`config.mk`:
```
export PLATFORM = ihp-sg13g2
export DESIGN_NAME = la_iopwrseq
export DESIGN_NICKNAME = d
export VERILOG_FILES = /design/src/rtl/la_iopwrseq_pkg.sv /design/src/rtl/la_dsync.sv /design/src/rtl/la_iopwrseq.sv
export SDC_FILE = /design/constraint.sdc
export NUM_CORES = 1
export LEC_CHECK = 0
export BUFFER_PORTS_ARGS = -buffer_cell sg13g2_buf_2
export CORE_MARGIN = 20
export CORE_UTILIZATION = 50
export CTS_BUF_LIST = sg13g2_buf_4 sg13g2_buf_8
export DETAILED_ROUTE_END_ITERATION = 8
export PLACE_DENSITY = 0.7
export REMOVE_ABC_BUFFERS = 1
export SETUP_SLACK_MARGIN = 0.3
export SLEW_MARGIN = 20
export SYNTH_ARGS = -nofsm -noshare
export SYNTH_HDL_FRONTEND = slang
export SYNTH_HIERARCHICAL = 1
export SYNTH_SLANG_ARGS = --single-unit
```
`constraint.sdc`:
```
create_clock -name clk_i -period 1.87 [get_ports clk_i]
set_input_delay 0.561 -clock clk_i [delete_from_list [all_inputs] [get_ports clk_i]]
set_output_delay 0.561 -clock clk_i [all_outputs]
set_load 0.03 [all_outputs]
```
`src/rtl/la_iopwrseq_pkg.sv`:
```
// Shared definitions for the IO ring supply sequencer: FSM state encoding
// and the upper bound on the number of sequenced domains.
package la_iopwrseq_pkg;

  localparam int MAX_STAGES = 8;
  localparam int IDXW       = $clog2(MAX_STAGES);

  typedef enum logic [2:0] {
    ST_IDLE   = 3'd0,
    ST_RAMP   = 3'd1,
    ST_SETTLE = 3'd2,
    ST_ON     = 3'd3,
    ST_DOWN   = 3'd4,
    ST_FAULT  = 3'd5
  } state_e;

endpackage

```
`src/rtl/la_dsync.sv`:
```
// Two-flop synchronizer for one asynchronous level input into the core clock.
module la_dsync (
  input  logic clk_i,
  input  logic nreset_i,
  input  logic d_i,
  output logic q_o
);

  logic meta_q;
  logic sync_q;

  always_ff @(posedge clk_i) begin
    if (!nreset_i) begin
      meta_q <= 1'b0;
      sync_q <= 1'b0;
    end else begin
      meta_q <= d_i;
      sync_q <= meta_q;
    end
  end

  assign q_o = sync_q;

endmodule

```
`src/rtl/la_iopwrseq.sv`:
```
// IO ring supply sequencer: brings domains up in order with power-good and
// settle gating, tears them down in reverse, and latches timeouts/brown-outs.
module la_iopwrseq
  import la_iopwrseq_pkg::*;
#(
  parameter int STAGES = 4,
  parameter int CNTW   = 8,
  parameter int TMO    = 200
) (
  input  logic              clk_i,
  input  logic              nreset_i,
  input  logic              en_i,
  input  logic [STAGES-1:0] pgood_i,
  input  logic [CNTW-1:0]   settle_i,
  input  logic              clr_i,
  output logic [STAGES-1:0] stage_en_o,
  output logic              ready_o,
  output logic              fault_o,
  output logic [IDXW-1:0]   fault_idx_o
);

  localparam logic [CNTW-1:0] TMO_LAST = CNTW'(TMO - 1);
  localparam logic [CNTW-1:0] CNT_ONE  = CNTW'(1);
  localparam logic [CNTW-1:0] CNT_MAX  = '1;
  localparam logic [IDXW-1:0] IDX_LAST = IDXW'(STAGES - 1);
  localparam logic [IDXW-1:0] IDX_ONE  = IDXW'(1);

  state_e            state_q, state_d;
  logic [IDXW-1:0]   idx_q, idx_d;
  logic [CNTW-1:0]   cnt_q, cnt_d;
  logic [STAGES-1:0] stage_en_q, stage_en_d;
  logic              ready_q, ready_d;
  logic              fault_q, fault_d;
  logic [IDXW-1:0]   fault_idx_q, fault_idx_d;
  logic [STAGES-1:0] pg_s, pg_prev_q, pg_fall;
  logic              pg_sel, loss_any, fault_hit;
  logic [IDXW-1:0]   loss_idx, fault_src;

  for (genvar g = 0; g < STAGES; g++) begin : g_sync
    la_dsync u_sync (
      .clk_i    (clk_i),
      .nreset_i (nreset_i),
      .d_i      (pgood_i[g]),
      .q_o      (pg_s[g])
    );
  end

  assign pg_fall = pg_prev_q & ~pg_s;
  assign pg_sel  = |(pg_s & (STAGES'(1) << idx_q));

  // In RAMP the current stage has not yet reported good, so only lower stages count.
  always_comb begin
    loss_any = 1'b0;
    loss_idx = '0;
    for (int j = STAGES - 1; j >= 0; j--) begin
      if (pg_fall[j] && ((state_q == ST_RAMP) ? (IDXW'(j) < idx_q) : (IDXW'(j) <= idx_q))) begin
        loss_any = 1'b1;
        loss_idx = IDXW'(j);
      end
    end
  end

  always_comb begin
    state_d     = state_q;
    idx_d       = idx_q;
    cnt_d       = cnt_q;
    stage_en_d  = stage_en_q;
    ready_d     = ready_q;
    fault_d     = fault_q;
    fault_idx_d = fault_idx_q;
    fault_hit   = 1'b0;
    fault_src   = loss_idx;
    case (state_q)
      ST_IDLE: begin
        if (en_i) begin
          stage_en_d = STAGES'(1);
          idx_d      = '0;
          cnt_d      = '0;
          state_d    = ST_RAMP;
        end
      end
      ST_RAMP: begin
        if (loss_any) begin
          fault_hit = 1'b1;
        end else if (!pg_sel && cnt_q == TMO_LAST) begin
          fault_hit = 1'b1;
          fault_src = idx_q;
        end else if (!en_i) begin
          state_d = ST_DOWN;
        end else if (pg_sel) begin
          cnt_d   = settle_i;
          state_d = ST_SETTLE;
        end else if (cnt_q != CNT_MAX) begin
          cnt_d = cnt_q + CNT_ONE;
        end
      end
      ST_SETTLE: begin
        // Counter holds the remaining settle cycles; zero means this is the last one.
        if (loss_any) begin
          fault_hit = 1'b1;
        end else if (!en_i) begin
          state_d = ST_DOWN;
        end else if (cnt_q == '0) begin
          if (idx_q == IDX_LAST) begin
            ready_d = 1'b1;
            state_d = ST_ON;
          end else begin
            idx_d      = idx_q + IDX_ONE;
            stage_en_d = (stage_en_q << 1) | STAGES'(1);
            cnt_d      = '0;
            state_d    = ST_RAMP;
          end
        end else begin
          cnt_d = cnt_q - CNT_ONE;
        end
      end
      ST_ON: begin
        if (loss_any) begin
          fault_hit = 1'b1;
        end else if (!en_i) begin
          ready_d = 1'b0;
          state_d = ST_DOWN;
        end
      end
      ST_DOWN: begin
        if (stage_en_q == '0) begin
          idx_d   = '0;
          cnt_d   = '0;
          state_d = ST_IDLE;
        end else begin
          stage_en_d = stage_en_q >> 1;
        end
      end
      ST_FAULT: begin
        if (clr_i && !en_i) begin
          fault_d = 1'b0;
          idx_d   = '0;
          cnt_d   = '0;
          state_d = ST_IDLE;
        end
      end
      default: state_d = ST_IDLE;
    endcase
    if (fault_hit) begin
      state_d     = ST_FAULT;
      fault_d     = 1'b1;
      ready_d     = 1'b0;
      stage_en_d  = '0;
      fault_idx_d = fault_src;
      cnt_d       = '0;
    end
  end

  always_ff @(posedge clk_i) begin
    if (!nreset_i) begin
      state_q     <= ST_IDLE;
      idx_q       <= '0;
      cnt_q       <= '0;
      stage_en_q  <= '0;
      ready_q     <= 1'b0;
      fault_q     <= 1'b0;
      fault_idx_q <= '0;
      pg_prev_q   <= '0;
    end else begin
      state_q     <= state_d;
      idx_q       <= idx_d;
      cnt_q       <= cnt_d;
      stage_en_q  <= stage_en_d;
      ready_q     <= ready_d;
      fault_q     <= fault_d;
      fault_idx_q <= fault_idx_d;
      pg_prev_q   <= pg_s;
    end
  end

  assign stage_en_o  = stage_en_q;
  assign ready_o     = ready_q;
  assign fault_o     = fault_q;
  assign fault_idx_o = fault_idx_q;

  a_stage_en_therm: assert property (@(posedge clk_i) disable iff (!nreset_i)
    ((stage_en_q + STAGES'(1)) & stage_en_q) == '0);

endmodule

```
* Yosys cells after proc, flatten, opt, wreduce, memory -nomap -nowiden *
Index checks and enable logic that the tools add are counted.

operators by class
  muxes and demuxes = 70
  reduce and logical (&&, ||, !) cells = 27
  $add $sub $neg = 3
  shifts and indexed selects = 1
  equal/unequal tests = 36
  bitwise gates (word level) = 4
  $lt $le $gt $ge = 7

operator list
  kind                                                                              number
  8-bit 2-to-1 mux                                                                  12
  3-bit 2-to-1 mux                                                                  23
  8-bit case mux with 5 select lines                                                1
  3-bit inequality test (second input constant)                                     11
  2-bit inequality test (second input constant)                                     14
  4-bit 2-to-1 mux                                                                  6
  1-bit 2-to-1 mux                                                                  20
  10-bit AND reduction                                                              2
  3-bit case mux with 6 select lines                                                1
  7-bit AND reduction                                                               2
  3-bit case mux with 4 select lines                                                1
  4-bit case mux with 3 select lines                                                1
  11-bit AND reduction                                                              1
  3-bit by 2-bit == test with 1-bit output (second input constant)                  3
  8-bit by 1-bit adder with 8-bit output (second input constant)                    1
  4-bit AND                                                                         2
  8-bit == test (second input constant)                                             1
  8-bit logical NOT                                                                 1
  4-bit inequality test (second input constant)                                     2
  8-bit inequality test (second input constant)                                     1
  8-bit AND reduction                                                               1
  8-bit by 1-bit subtractor with 8-bit output (second input constant)               1
  3-bit == test (second input constant)                                             2
  2-bit by 3-bit less-or-equal comparator with 1-bit output (first input constant)  2
  22 further kinds                                                                  36

storage, ports and cells
  input bits = 16
  output and inout bits = 9
  register bits after elaboration = 35
  word-level logic and storage cells = 165

* Longest topological paths before layout *
Gate-level depths: netlist of the first run.

  depth after elaboration = 11
  depth in mapped cells = 9
  depth with buffers taken out = 7

* Cells and area by module *
The synthesis of the first run kept the hierarchy.

modules (own cells, without submodules)
  module       times used  seq. area each (sq um)  cells an instance  area an instance (sq um)
  la_iopwrseq  1           1322.7                  270                3650.0
  la_dsync     4           98.0                    5                  123.4

* Worst setup path after synthesis of the first run *
OpenSTA, ideal clock, no wires.

  path kind = in2reg
  start = input port en_i
  end = register cnt_q[1]
  data required time = 1750 ps
  slack = 175 ps
  arrival = 1575 ps
  stages = 8
  buffers on the path = 1
  setup time = 120 ps
  path through = buf_1 nor2b_1 a221oi_1 or2_1 a221oi_1 nor2b_2 mux2_1 nor2_1

on the way
  cells in the longest elaborated chain, start to end = 4
  elaborated cells between the ends (all ways) = 7
  those cells by class = eq/ne (4); reduce/logical (3)

RTL lines
  what                                     line                RTL
  start: declaration                       la_iopwrseq.sv:12   input logic en_i,
  1-bit logical NOT                        la_iopwrseq.sv:135  if (clr_i && !en_i) begin
  1-bit logical AND                        la_iopwrseq.sv:135
  2-bit inequality test (no source line)   n/a
  11-bit AND reduction (no source line) *  n/a
  end signal: assignment                   la_iopwrseq.sv:167  cnt_q <= cnt_d;
  end: declaration                         la_iopwrseq.sv:30   logic [CNTW-1:0] cnt_q, cnt_d;

Every way passes the cells marked *; elsewhere a longest branch is shown, timed or not.
A chain may end at the register's enable or synchronous reset.

* Worst setup path in the final report of the first run *
  start = register cnt_q[1]
  end = register stage_en_q[2] (netlist: stage_en_o[2])

on the way
  cells in the longest elaborated chain, start to end = 6
  elaborated cells between the ends (all ways) = 9
  those cells by class = eq/ne (2); mux (3); reduce/logical (4)

RTL lines
  what                                 line                RTL
  8-bit == test                        la_iopwrseq.sv:85   end else if (!pg_sel && cnt_q == TMO_LAST) begin
  1-bit logical AND                    la_iopwrseq.sv:85
  1-bit 2-to-1 mux                     la_iopwrseq.sv:85
  1-bit 2-to-1 mux                     la_iopwrseq.sv:83   if (loss_any) begin
  1-bit case mux with 2 select lines   la_iopwrseq.sv:73   case (state_q)
  2-bit OR reduction (no source line)  n/a
  end signal: assignment               la_iopwrseq.sv:168  stage_en_q <= stage_en_d;
  end: declaration                     la_iopwrseq.sv:31   logic [STAGES-1:0] stage_en_q, stage_en_d;

Several ways; a longest one is shown, not always the timed one.

==> results of run 1 <==
[synthesized netlist by cell type (2+ instances only)]
library cell / n
nand3_1: 11
nor3_1: 6
a21oi_2: 2
buf_1: 7
a21oi_1: 21
mux2_1: 4
a22oi_1: 16
tiehi: 5
nor4_1: 2
dfrbpq_1: 35
or3_1: 5
a21o_1: 3
nor2b_1: 8
buf_8: 3
inv_1: 10
and3_1: 2
nand2_1: 33
and2_1: 19
o21ai_1: 26
nor2_1: 26
or2_1: 5
buf_4: 3
nand4_1: 7
nand2b_1: 12
a221oi_1: 9
and4_1: 2
[per-layer routing]
metal,part of all wire [%],track usage (%),wire [µm]
Metal5,0,0,0
Metal4,3.2,0.0817,256
Metal3,44,10.1,3550
Metal2,53,16.5,4310
[area by class of cell]
type	instances	area share, %
flip-flops and latches	35	35.3
inverters	10	1.12
repair buffers	58	10.1
multi-input cells	226	45.0
clock inverters	5	0.559
clock buffers	9	2.68
tie cells	35	5.22
[placed cells by master, fill, tap and decap left out, types with 4 or more instances in the layout]
| master | netlist | routed |
|---|---|---|
| a221oi_1 | 9 | 9 |
| nand2b_1 | 12 | 11 |
| nand4_1 | 7 | 7 |
| a22oi_1 | 16 | 16 |
| nor3_1 | 6 | 5 |
| nor2_1 | 26 | 25 |
| tiehi | 5 | 35 |
| buf_1 | 7 | 28 |
| dfrbpq_1 | 35 | 33 |
| nand3_1 | 11 | 11 |
| buf_2 | 1 | 29 |
| nand2_1 | 33 | 33 |
| and2_1 | 19 | 19 |
| or2_1 | 5 | 5 |
| o21ai_1 | 26 | 26 |
| a21oi_1 | 21 | 21 |
| inv_1 | 10 | 15 |
| buf_4 | 3 | 9 |
| or3_1 | 5 | 5 |
| mux2_1 | 4 | 4 |
| nor2b_1 | 8 | 8 |
[power by group]
group	switching (µW)	total [µW]	internal (µW)
registers	35.6	1110	1070
clock network	175	359	184
logic	350	576	226
[kinds of logic after synthesis]
| logic type | count (synthesis) | share of synthesized area (%) |
|---|---|---|
| AOI/OAI and AO/OA | 77 | 19.3 |
| buffers and inverters | 24 | 5.52 |
| muxes | 4 | 1.75 |
| DFF | 35 | 41.4 |
| other | 5 | 0.876 |
| xor gates and xnor gates | 1 | 0.350 |
| and+or+nand+nor | 144 | 30.9 |
[per-stage QoR]
step / area, µm² / setup WS (ns) / total power (µW)
floorplan: 4190 / 0.324 / 1470
CTS: 4710 / 0.302 / 2000
detailed placement: 4550 / 0.179 / 1640
global placement: 4550 / 0.194 / 1630
finish: 4870 / 0.345 / 2040
global route: 4870 / 0.252 / 2150
[critical path, stage by stage (launching register included)]
cell and delay (ns):
dfrbpq_2 0.22, or3_1 0.22, nor4_2 0.19, and2_1 0.14, and3_2 0.19, o21ai_1 0.09, buf_2 0.12, or3_1 0.16
a21oi_2 0.06
[worst paths after layout]
check,cells after the start,slack [ns],end,from
setup reg to reg,8,0.34,stage_en_o[2],cnt_q[1]
setup / recovery,8,0.34,stage_en_o[2],cnt_q[1]
hold / removal,1,0.26,g_sync[2].u_sync/q_o,g_sync[2].u_sync/meta_q
hold reg to reg,1,0.26,g_sync[2].u_sync/q_o,g_sync[2].u_sync/meta_q
[repair_timing]
| item | in CTS | in global routing |
|---|---|---|
| gates resized for setup | 0 | 8 |
| hold endpoints to repair | 0 | 0 |
| endpoints found under the setup margin | 1 | 17 |
| pin swaps | 1 | 8 |
| setup buffers | 1 | 14 |
[flip-flops by register name, summed over array words and instances (netlist names)]
| register | count |
|---|---|
| cnt_q | 8 |
| g_sync.u_sync/meta_q | 4 |
| g_sync.u_sync/q_o | 4 |
| pg_prev_q | 4 |
| stage_en_o | 4 |
| fault_idx_o | 3 |
| idx_q | 3 |
| state_q | 3 |
| fault_o | 1 |
| ready_o | 1 |
==> results.py, run 1 <==
metrics = {
    "finish": {
        "seq_area_um2": 1720,
        "area_growth_pct": 17.4,
        "drive_gt1_share_pct": 14.0,
        "multiInputGateArea_um2": 2190,
        "nNetsFinal": 391,
        "fill_cells": 440,
        "n_antenna_cell": 0,
        "instances_no_fill": 378,
        "final_util_pct": 61.7,
    },
    "clock_tree": {
        "cts.path.max_buffers": 2,
        "clk_pin_slew_ns": 0.04,
        "clock_sinks": 35,
        "clkLatencyLatePin_ns": 0.23,
        "postCtsHoldBufs": 0,
        "htree_num_levels": 3,
        "cts_tree": "built",
        "clockRootBuffer": "buf_4",
        "cts_buffers": 9,
    },
    "synthesis": {
        "synth_largest_area_cell": "dfrbpq_1",
        "synth_top_area_share_pct": 41.4,
        "ys_seq_area_share_pct": 41.4,
        "yosysWarningCount": 7,
        "syn_area_um2": 4140,
        "ys_ff_latch": 35,
        "synth-main-ff-cell": "dfrbpq_1",
        "avgSynthCellArea_um2": 14.3,
        "synthTopCellsByArea": "dfrbpq_1 (41%), nand2_1 (5.8%), o21ai_1 (5.7%)",
        "synth_cells": 290,
        "yosysUniqueCellTypes": 34,
    },
    "floorplan": {
        "core_area_um2": 7890,
        "die-area_um2": 17200,
        "initial_core_util_pct": 52.5,
        "die_x_um": 131,
        "row_count": 23,
        "die_h_um": 131,
        "ios": 25,
        "nWellTaps": 0,
    },
    "sta": {
        "report.final.slew_viol_count": 0,
        "whs_ns": 0.260,
        "worstMarginPinSlew_ns": 0.367,
        "hold_viol_final": 0,
        "timing.final.crit_period_ns": 1.53,
        "tns_ns": 0,
        "setup_viol": 0,
        "drv_fanout": 0,
        "finalCritPeriodShare_pct": 81.6,
        "skew_ns": 0.00619,
        "fmax_mhz": 656,
        "slew_headroom_pct": 85.4,
        "rsz0062_at_grt": "true",
    },
    "routing": {
        "wl_um": 8120,
        "detail-route-antenna-nets": 0,
        "first_pass_iters": 4,
        "drc_errors": 0,
        "avgRoutedWirePerCell_um": 21.5,
        "vias_per_cell": 5.98,
        "drt_first_iter_violations": 145,
        "via_count": 2261,
    },
    "placement": {
        "placed_cells": 349,
        "dp.final_hpwl_um": 6080,
        "portBuffers": 24,
        "gp_congestion": 0.482,
    },
    "job": {
        "cap_violations": 0,
    },
    "global_route": {
        "antenna_found_initial": 0,
        "grt.total_usage_pct": 6.47,
        "grt_pass1_wl_um": 12700,
        "grt-ovfl-total": 0,
        "first_global_vias": 2187,
        "grt_max_degree": 9,
    },
    "critical_path": {
        "cp_data_required_time_ns": 1.97,
        "crit_arrival_ns": 1.62,
        "startpoint_type": "flop",
        "critical_path_class": "reg -> reg",
        "cp_max_fo": 7,
        "crit_path_end_kind": "flop",
    },
    "power_and_ir_drop": {
        "p_per_area_nw_per_um2": 420,
        "p_leak_uw": 0.207,
        "peakVddDrop_v": 0.00421,
    },
    "min_path": {
        "hold_path_class": "reg -> reg",
    },
    "status": {
        "status": "finished clean",
    },
}
No activity file was read; power rests on OpenSTA's default activity.
==> run 2, diff against run 1 <==
--- a/config.mk
+++ b/config.mk
@@ -10,7 +10,7 @@
 export CORE_UTILIZATION = 50
 export CTS_BUF_LIST = sg13g2_buf_4 sg13g2_buf_8
 export DETAILED_ROUTE_END_ITERATION = 8
-export PLACE_DENSITY = 0.7
+export PLACE_DENSITY = 0.73
 export REMOVE_ABC_BUFFERS = 1
 export SETUP_SLACK_MARGIN = 0.3
 export SLEW_MARGIN = 20
==> constraint.sdc (replaced) <==
create_clock -name clk_i -period 1.4 [get_ports clk_i]
set_input_delay 0.42 -clock clk_i [delete_from_list [all_inputs] [get_ports clk_i]]
set_output_delay 0.42 -clock clk_i [all_outputs]
set_load 0.03 [all_outputs]
==> run 2 against run 1 <==
  * Register-to-register slack got worse by 0.28 ns
  * First-iteration DRC count rose by 37%
  * Critical path type unchanged
  * Design area increased by 16%
  * Combinational power rose by 93%
  * Utilization grew 10 points
  * Sequential share of layout area decreased by 4.7 points
  * Global-route usage grew 0.97 points
  * Cell count up 16%
  * Clock power increased by 35%
==> results.py, run 2 (same netlist as run 1, synthesis figures left out) <==
metrics = {
    "routing": {
        "dr_wl_metal3_um": 3580,
        "wl_metal2_um": 5320,
        "avgRoutedWirePerCell_um": 21.5,
        "vias_per_cell": 5.80,
        "wl_um": 9380,
        "first_pass_iters": 4,
        "wl_metal4_um": 435,
        "detail-route-antenna-nets": 0,
        "drc_errors": 0,
        "via_count": 2536,
        "drt_first_iter_violations": 198,
    },
    "sta": {
        "hold_viol_final": 0,
        "drv_fanout": 0,
        "rsz0062_at_grt": "true",
        "timing.final.crit_period_ns": 1.34,
        "finalCritPeriodShare_pct": 95.5,
        "setup_viol": 0,
        "tns_ns": 0,
        "setup_slack_ns": 0.0627,
        "report.final.slew_viol_count": 0,
        "worstMarginPinSlew_ns": 0.219,
        "fmax_mhz": 748,
        "slew_headroom_pct": 91.3,
        "whs_ns": 0.266,
        "skew_ns": 0.00658,
    },
    "placement": {
        "portBuffers": 24,
        "place_ws_ns": -0.0836,
        "gp_congestion": 0.506,
        "dp.final_hpwl_um": 6710,
        "dpl_cell_area_um2": 4930,
    },
    "finish": {
        "final_util_pct": 71.9,
        "seq_area_um2": 1730,
        "fill_cells": 391,
        "largest_reg_flops": 8,
        "final_area_um2": 5670,
        "area_growth_pct": 36.8,
        "n_antenna_cell": 0,
        "drive_gt1_share_pct": 27.7,
        "layout_common_cells": "buf_1 (59), buf_2 (42), tiehi (35)",
        "nNetsFinal": 450,
        "regMostFlops": "cnt_q",
        "multiInputGateArea_um2": 2330,
        "final_common_cell": "buf_1",
    },
    "floorplan": {
        "ios": 25,
        "die_x_um": 131,
        "core_area_um2": 7890,
        "die-area_um2": 17200,
        "nWellTaps": 0,
        "die_h_um": 131,
        "initial_core_util_pct": 52.5,
        "row_count": 23,
    },
    "critical_path": {
        "crit_family": "simple AND/OR/NAND/NOR gates",
        "startpoint_type": "flop",
        "rrSetupSlack_ns": 0.06,
        "slowest_stage": "or3_1",
        "crit_path_frequent_cell": "or3_1",
        "crit_arrival_ns": 1.44,
        "path_cells": "or3_1 -> nor4_2 -> and2_1 -> and3_1 -> o21ai_1 -> or3_1 -> a21oi_2",
        "cp_data_required_time_ns": 1.50,
        "crit_path_end_kind": "flop",
        "critical_path_class": "reg -> reg",
        "cp_max_fo": 5,
        "cpPeakStageDelay_ns": 0.21,
        "critical_path_buf_inv_count": 0,
    },
    "global_route": {
        "first_global_vias": 2385,
        "grt_pass1_wl_um": 14700,
        "grt-ovfl-total": 0,
        "grt.total_usage_pct": 7.44,
        "grt_max_degree": 9,
        "antenna_found_initial": 0,
    },
    "clock_tree": {
        "postCtsHoldBufs": 0,
        "clkLatencyLatePin_ns": 0.23,
        "clk_pin_slew_ns": 0.04,
        "htree_num_levels": 3,
        "clockRootBuffer": "buf_4",
        "cts.path.max_buffers": 2,
        "clock_sinks": 35,
        "cts_tree": "built",
        "cts_buffers": 9,
    },
    "power_and_ir_drop": {
        "power_frac_comb_pct": 36.1,
        "peakVddDrop_v": 0.00537,
        "swShare_pct": 28.1,
        "p_leak_uw": 0.171,
        "p_per_area_nw_per_um2": 540,
        "pwr-share-clk_pct": 15.8,
        "seqPwrFrac_pct": 48.0,
        "p_int_uw": 2200,
        "p_sw_uw": 861,
    },
    "status": {
        "status": "finished clean",
    },
    "min_path": {
        "hold_path_class": "reg -> reg",
    },
    "job": {
        "cap_violations": 0,
    },
}
[run 2: cell count changes in the layout (fill, tap and decap cells not counted), moves of 9 or more]
| cell | change |
|---|---|
| nand2_2 | +10 |
| nand2_1 | -10 |
| buf_8 | +9 |
| buf_2 | +13 |
| buf_1 | +31 |
[run 2: through the flow]
stage,power (µW),cells
2_1_floorplan,1960,306
3_3_place_gp,2310,392
3_5_place_dp,2330,392
4_1_cts,2970,429
5_1_grt,3210,437
6_report,3060,437
[run 2: path summary, 6_finish.rpt]
check	start	to	depth (start not counted)
worst max-delay path	cnt_q[2]	stage_en_o[1]	7
worst min-delay path	g_sync[2].u_sync/meta_q	g_sync[2].u_sync/q_o	1
worst max register to register	cnt_q[2]	stage_en_o[1]	7
worst min register to register	g_sync[2].u_sync/meta_q	g_sync[2].u_sync/q_o	1
[run 2: repair_timing]
action | CTS | global route
hold endpoints to repair | 0 | 0
setup endpoints to repair | 23 | 27
setup buffers | 23 | 8
pin swaps | 28 | 30
resized for setup | 51 | 27
[run 2: power by group through the flow]
stage | Combinational, µW | Sequential [µW] | Clock [µW]
after global routing | 1190 | 1470 | 542
after global placement | 832 | 1480 | 0
after floorplan | 440 | 1520 | 0
after CTS | 992 | 1470 | 506
after detailed placement | 849 | 1480 | 0
final | 1110 | 1470 | 485
[run 2: cell type report]
| class | instances | share of cell area (%) |
|---|---|---|
| sequential | 35 | 30.6 |
| multi-input combinational | 226 | 41.1 |
| inverter | 10 | 1.09 |
| timing repair buffer | 117 | 20.0 |
| tie | 35 | 4.48 |
| clock inverter | 5 | 0.480 |
| clock buffer | 9 | 2.30 |
[run 2: per-layer routing]
layer / vias to the layer above / GRT usage [%] / share of wire [%]
Metal4: 6 / 0 / 4.6
Metal1: 1307 / - / -
Metal5: - / 0 / 0.44
Metal2: 1120 / 20.8 / 57
Metal3: 103 / 10.4 / 38
==> run 3, diff against run 2 <==
--- a/config.mk
+++ b/config.mk
@@ -8,7 +8,7 @@
 export BUFFER_PORTS_ARGS = -buffer_cell sg13g2_buf_2
 export CORE_MARGIN = 20
 export CORE_UTILIZATION = 50
-export CTS_BUF_LIST = sg13g2_buf_4 sg13g2_buf_8
+export CTS_BUF_LIST = sg13g2_buf_16
 export DETAILED_ROUTE_END_ITERATION = 8
 export PLACE_DENSITY = 0.73
 export REMOVE_ABC_BUFFERS = 1
==> run 3 against run 2 <==
  * Critical path depth is 1 higher
  * Largest power group unchanged
  * Highest routed layer is now Metal4
  * Utilization is 1.2 points higher
  * Flip-flop and latch count stayed put
  * Routed wire length is 3.8% lower
  * Count of clock-buffer cells in the layout stayed put
  * Register-to-register slack worse by 0.02 ns
  * Die area stayed put
  * Maximum frequency is 1.6% lower
  * First-iteration DRC count is 4.5% lower
  * Sequential power hardly changed
  * Clock power grew to 2.7 times the previous value
  * Critical path type unchanged
  * Setup slack worse by 0.021 ns
==> results.py, run 3 (same netlist as run 1, synthesis figures left out) <==
metrics = {
    "clock_tree": {
        "cts_tree": "built",
        "clock_sinks": 35,
        "cts.path.max_buffers": 2,
        "clk_pin_slew_ns": 0.02,
        "htree_num_levels": 3,
        "clkLatencyLatePin_ns": 0.16,
        "cts_buffers": 9,
        "clockRootBuffer": "buf_16",
    },
    "critical_path": {
        "startpoint_type": "flop",
        "reg2reg_from": "stage_en_o[3]",
        "cp_data_required_time_ns": 1.44,
        "path_cells": "nor4_2 -> buf_2 -> a221oi_1 -> or2_1 -> a221oi_1 -> nor2b_2 -> mux2_1 -> nor2_2",
        "crit_arrival_ns": 1.40,
        "cp_max_fo": 2,
        "critical_path_buf_inv_count": 1,
        "slowest_stage": "nor2b_2",
        "crit_path_end_kind": "flop",
        "cp-startpoint": "stage_en_o[3]",
        "crit_family": "simple AND/OR/NAND/NOR gates",
        "crit_path_frequent_cell": "a221oi_1",
        "cpPeakStageDelay_ns": 0.19,
        "critical_path_class": "reg -> reg",
    },
    "sta": {
        "finalCritPeriodShare_pct": 97.1,
        "hold_viol_final": 0,
        "report.final.slew_viol_count": 0,
        "tns_ns": 0,
        "slew_headroom_pct": 90.9,
        "rsz0062_at_grt": "true",
        "drv_fanout": 0,
        "skew_ns": 0.00218,
        "fmax_mhz": 736,
        "setup_viol": 0,
        "whs_ns": 0.262,
        "timing.final.crit_period_ns": 1.36,
        "worstMarginPinSlew_ns": 0.228,
    },
    "job": {
        "cap_violations": 0,
    },
    "placement": {
        "dp.final_hpwl_um": 6710,
        "gp_congestion": 0.506,
        "dpl_cell_area_um2": 4930,
        "portBuffers": 24,
    },
    "finish": {
        "regMostFlops": "cnt_q",
        "layout_common_cells": "buf_1 (60), buf_2 (40), tiehi (35)",
        "final_common_cell": "buf_1",
        "area_growth_pct": 39.1,
        "n_antenna_cell": 0,
        "drive_gt1_share_pct": 24.9,
        "largest_reg_flops": 8,
        "nNetsFinal": 442,
        "fill_cells": 381,
        "final_area_um2": 5770,
        "final_util_pct": 73.1,
    },
    "routing": {
        "first_pass_iters": 4,
        "avgRoutedWirePerCell_um": 21.0,
        "drt_first_iter_violations": 189,
        "detail-route-antenna-nets": 0,
        "wl_um": 9020,
        "drc_errors": 0,
        "vias_per_cell": 5.79,
        "via_count": 2486,
    },
    "status": {
        "status": "finished clean",
    },
    "power_and_ir_drop": {
        "peakVddDrop_v": 0.00737,
        "p_leak_uw": 0.171,
        "p_per_area_nw_per_um2": 660,
        "finalPower_uw": 3800,
    },
    "global_route": {
        "grt-ovfl-total": 0,
        "grt_pass1_wl_um": 14300,
        "grt_max_degree": 9,
        "antenna_found_initial": 0,
        "first_global_vias": 2361,
        "grt.total_usage_pct": 7.23,
    },
    "floorplan": {
        "ios": 25,
        "core_area_um2": 7890,
        "nWellTaps": 0,
        "initial_core_util_pct": 52.5,
        "die_h_um": 131,
        "row_count": 23,
        "die_x_um": 131,
        "die-area_um2": 17200,
    },
    "min_path": {
        "hp-start": "g_sync[1].u_sync/meta_q",
        "hold_path_class": "reg -> reg",
    },
}
[run 3: final timing paths]
check	to	slack, ns	cells past startpoint
hold / removal	g_sync[1].u_sync/q_o	0.26	1
setup / recovery	cnt_q[1]	0.04	8
setup reg to reg	cnt_q[1]	0.04	8
hold reg to reg	g_sync[1].u_sync/q_o	0.26	1
[run 3: layout make-up]
type	count	area, µm²	area share (%)
Multi-Input combinational cell	226	2310	40.0
Sequential cell	35	1730	30.1
Timing Repair Buffer	109	974	16.9
Clock buffer	9	408	7.08
Tie cell	35	254	4.41
Inverter	10	61.7	1.07
Clock inverter	5	27.2	0.472
[run 3: stage by stage]
step | std cells | worst slack, ns
global route | 429 | -0.00357
global placement | 392 | -0.00866
finish | 429 | 0.0413
detailed placement | 392 | -0.0836
floorplan | 306 | -0.00548
CTS | 424 | 0.0723
[run 3: where the power goes]
part	switching (µW)	total, µW	internal, µW
clock	346	1290	942
combinational	566	1030	467
sequential	35.9	1480	1450
total	947	3800	2860
[run 3: repair_timing]
action / 4_1_cts / 5_1_grt
setup buffers: 18 / 5
resized for setup: 33 / 26
setup endpoints to repair: 23 / 25
pin swaps: 27 / 17
hold buffers: 0 / 0
endpoints found under the hold margin: 0 / 0
[run 3: per-layer routing]
layer	wire length (µm)	share of wire [%]	global-route usage, %
Metal2	5000	55	20.0
Metal3	3540	39	10.2
Metal4	486	5.4	0.0817
Metal5	0	0	0
[run 3: worst register-to-register path, stage delays in order (launching register included)]
cell and delay (ns):
dfrbpq_2 0.18, nor4_2 0.13, buf_2 0.11, a221oi_1 0.11, or2_1 0.13, a221oi_1 0.14, nor2b_2 0.19, mux2_1 0.18
nor2_2 0.06
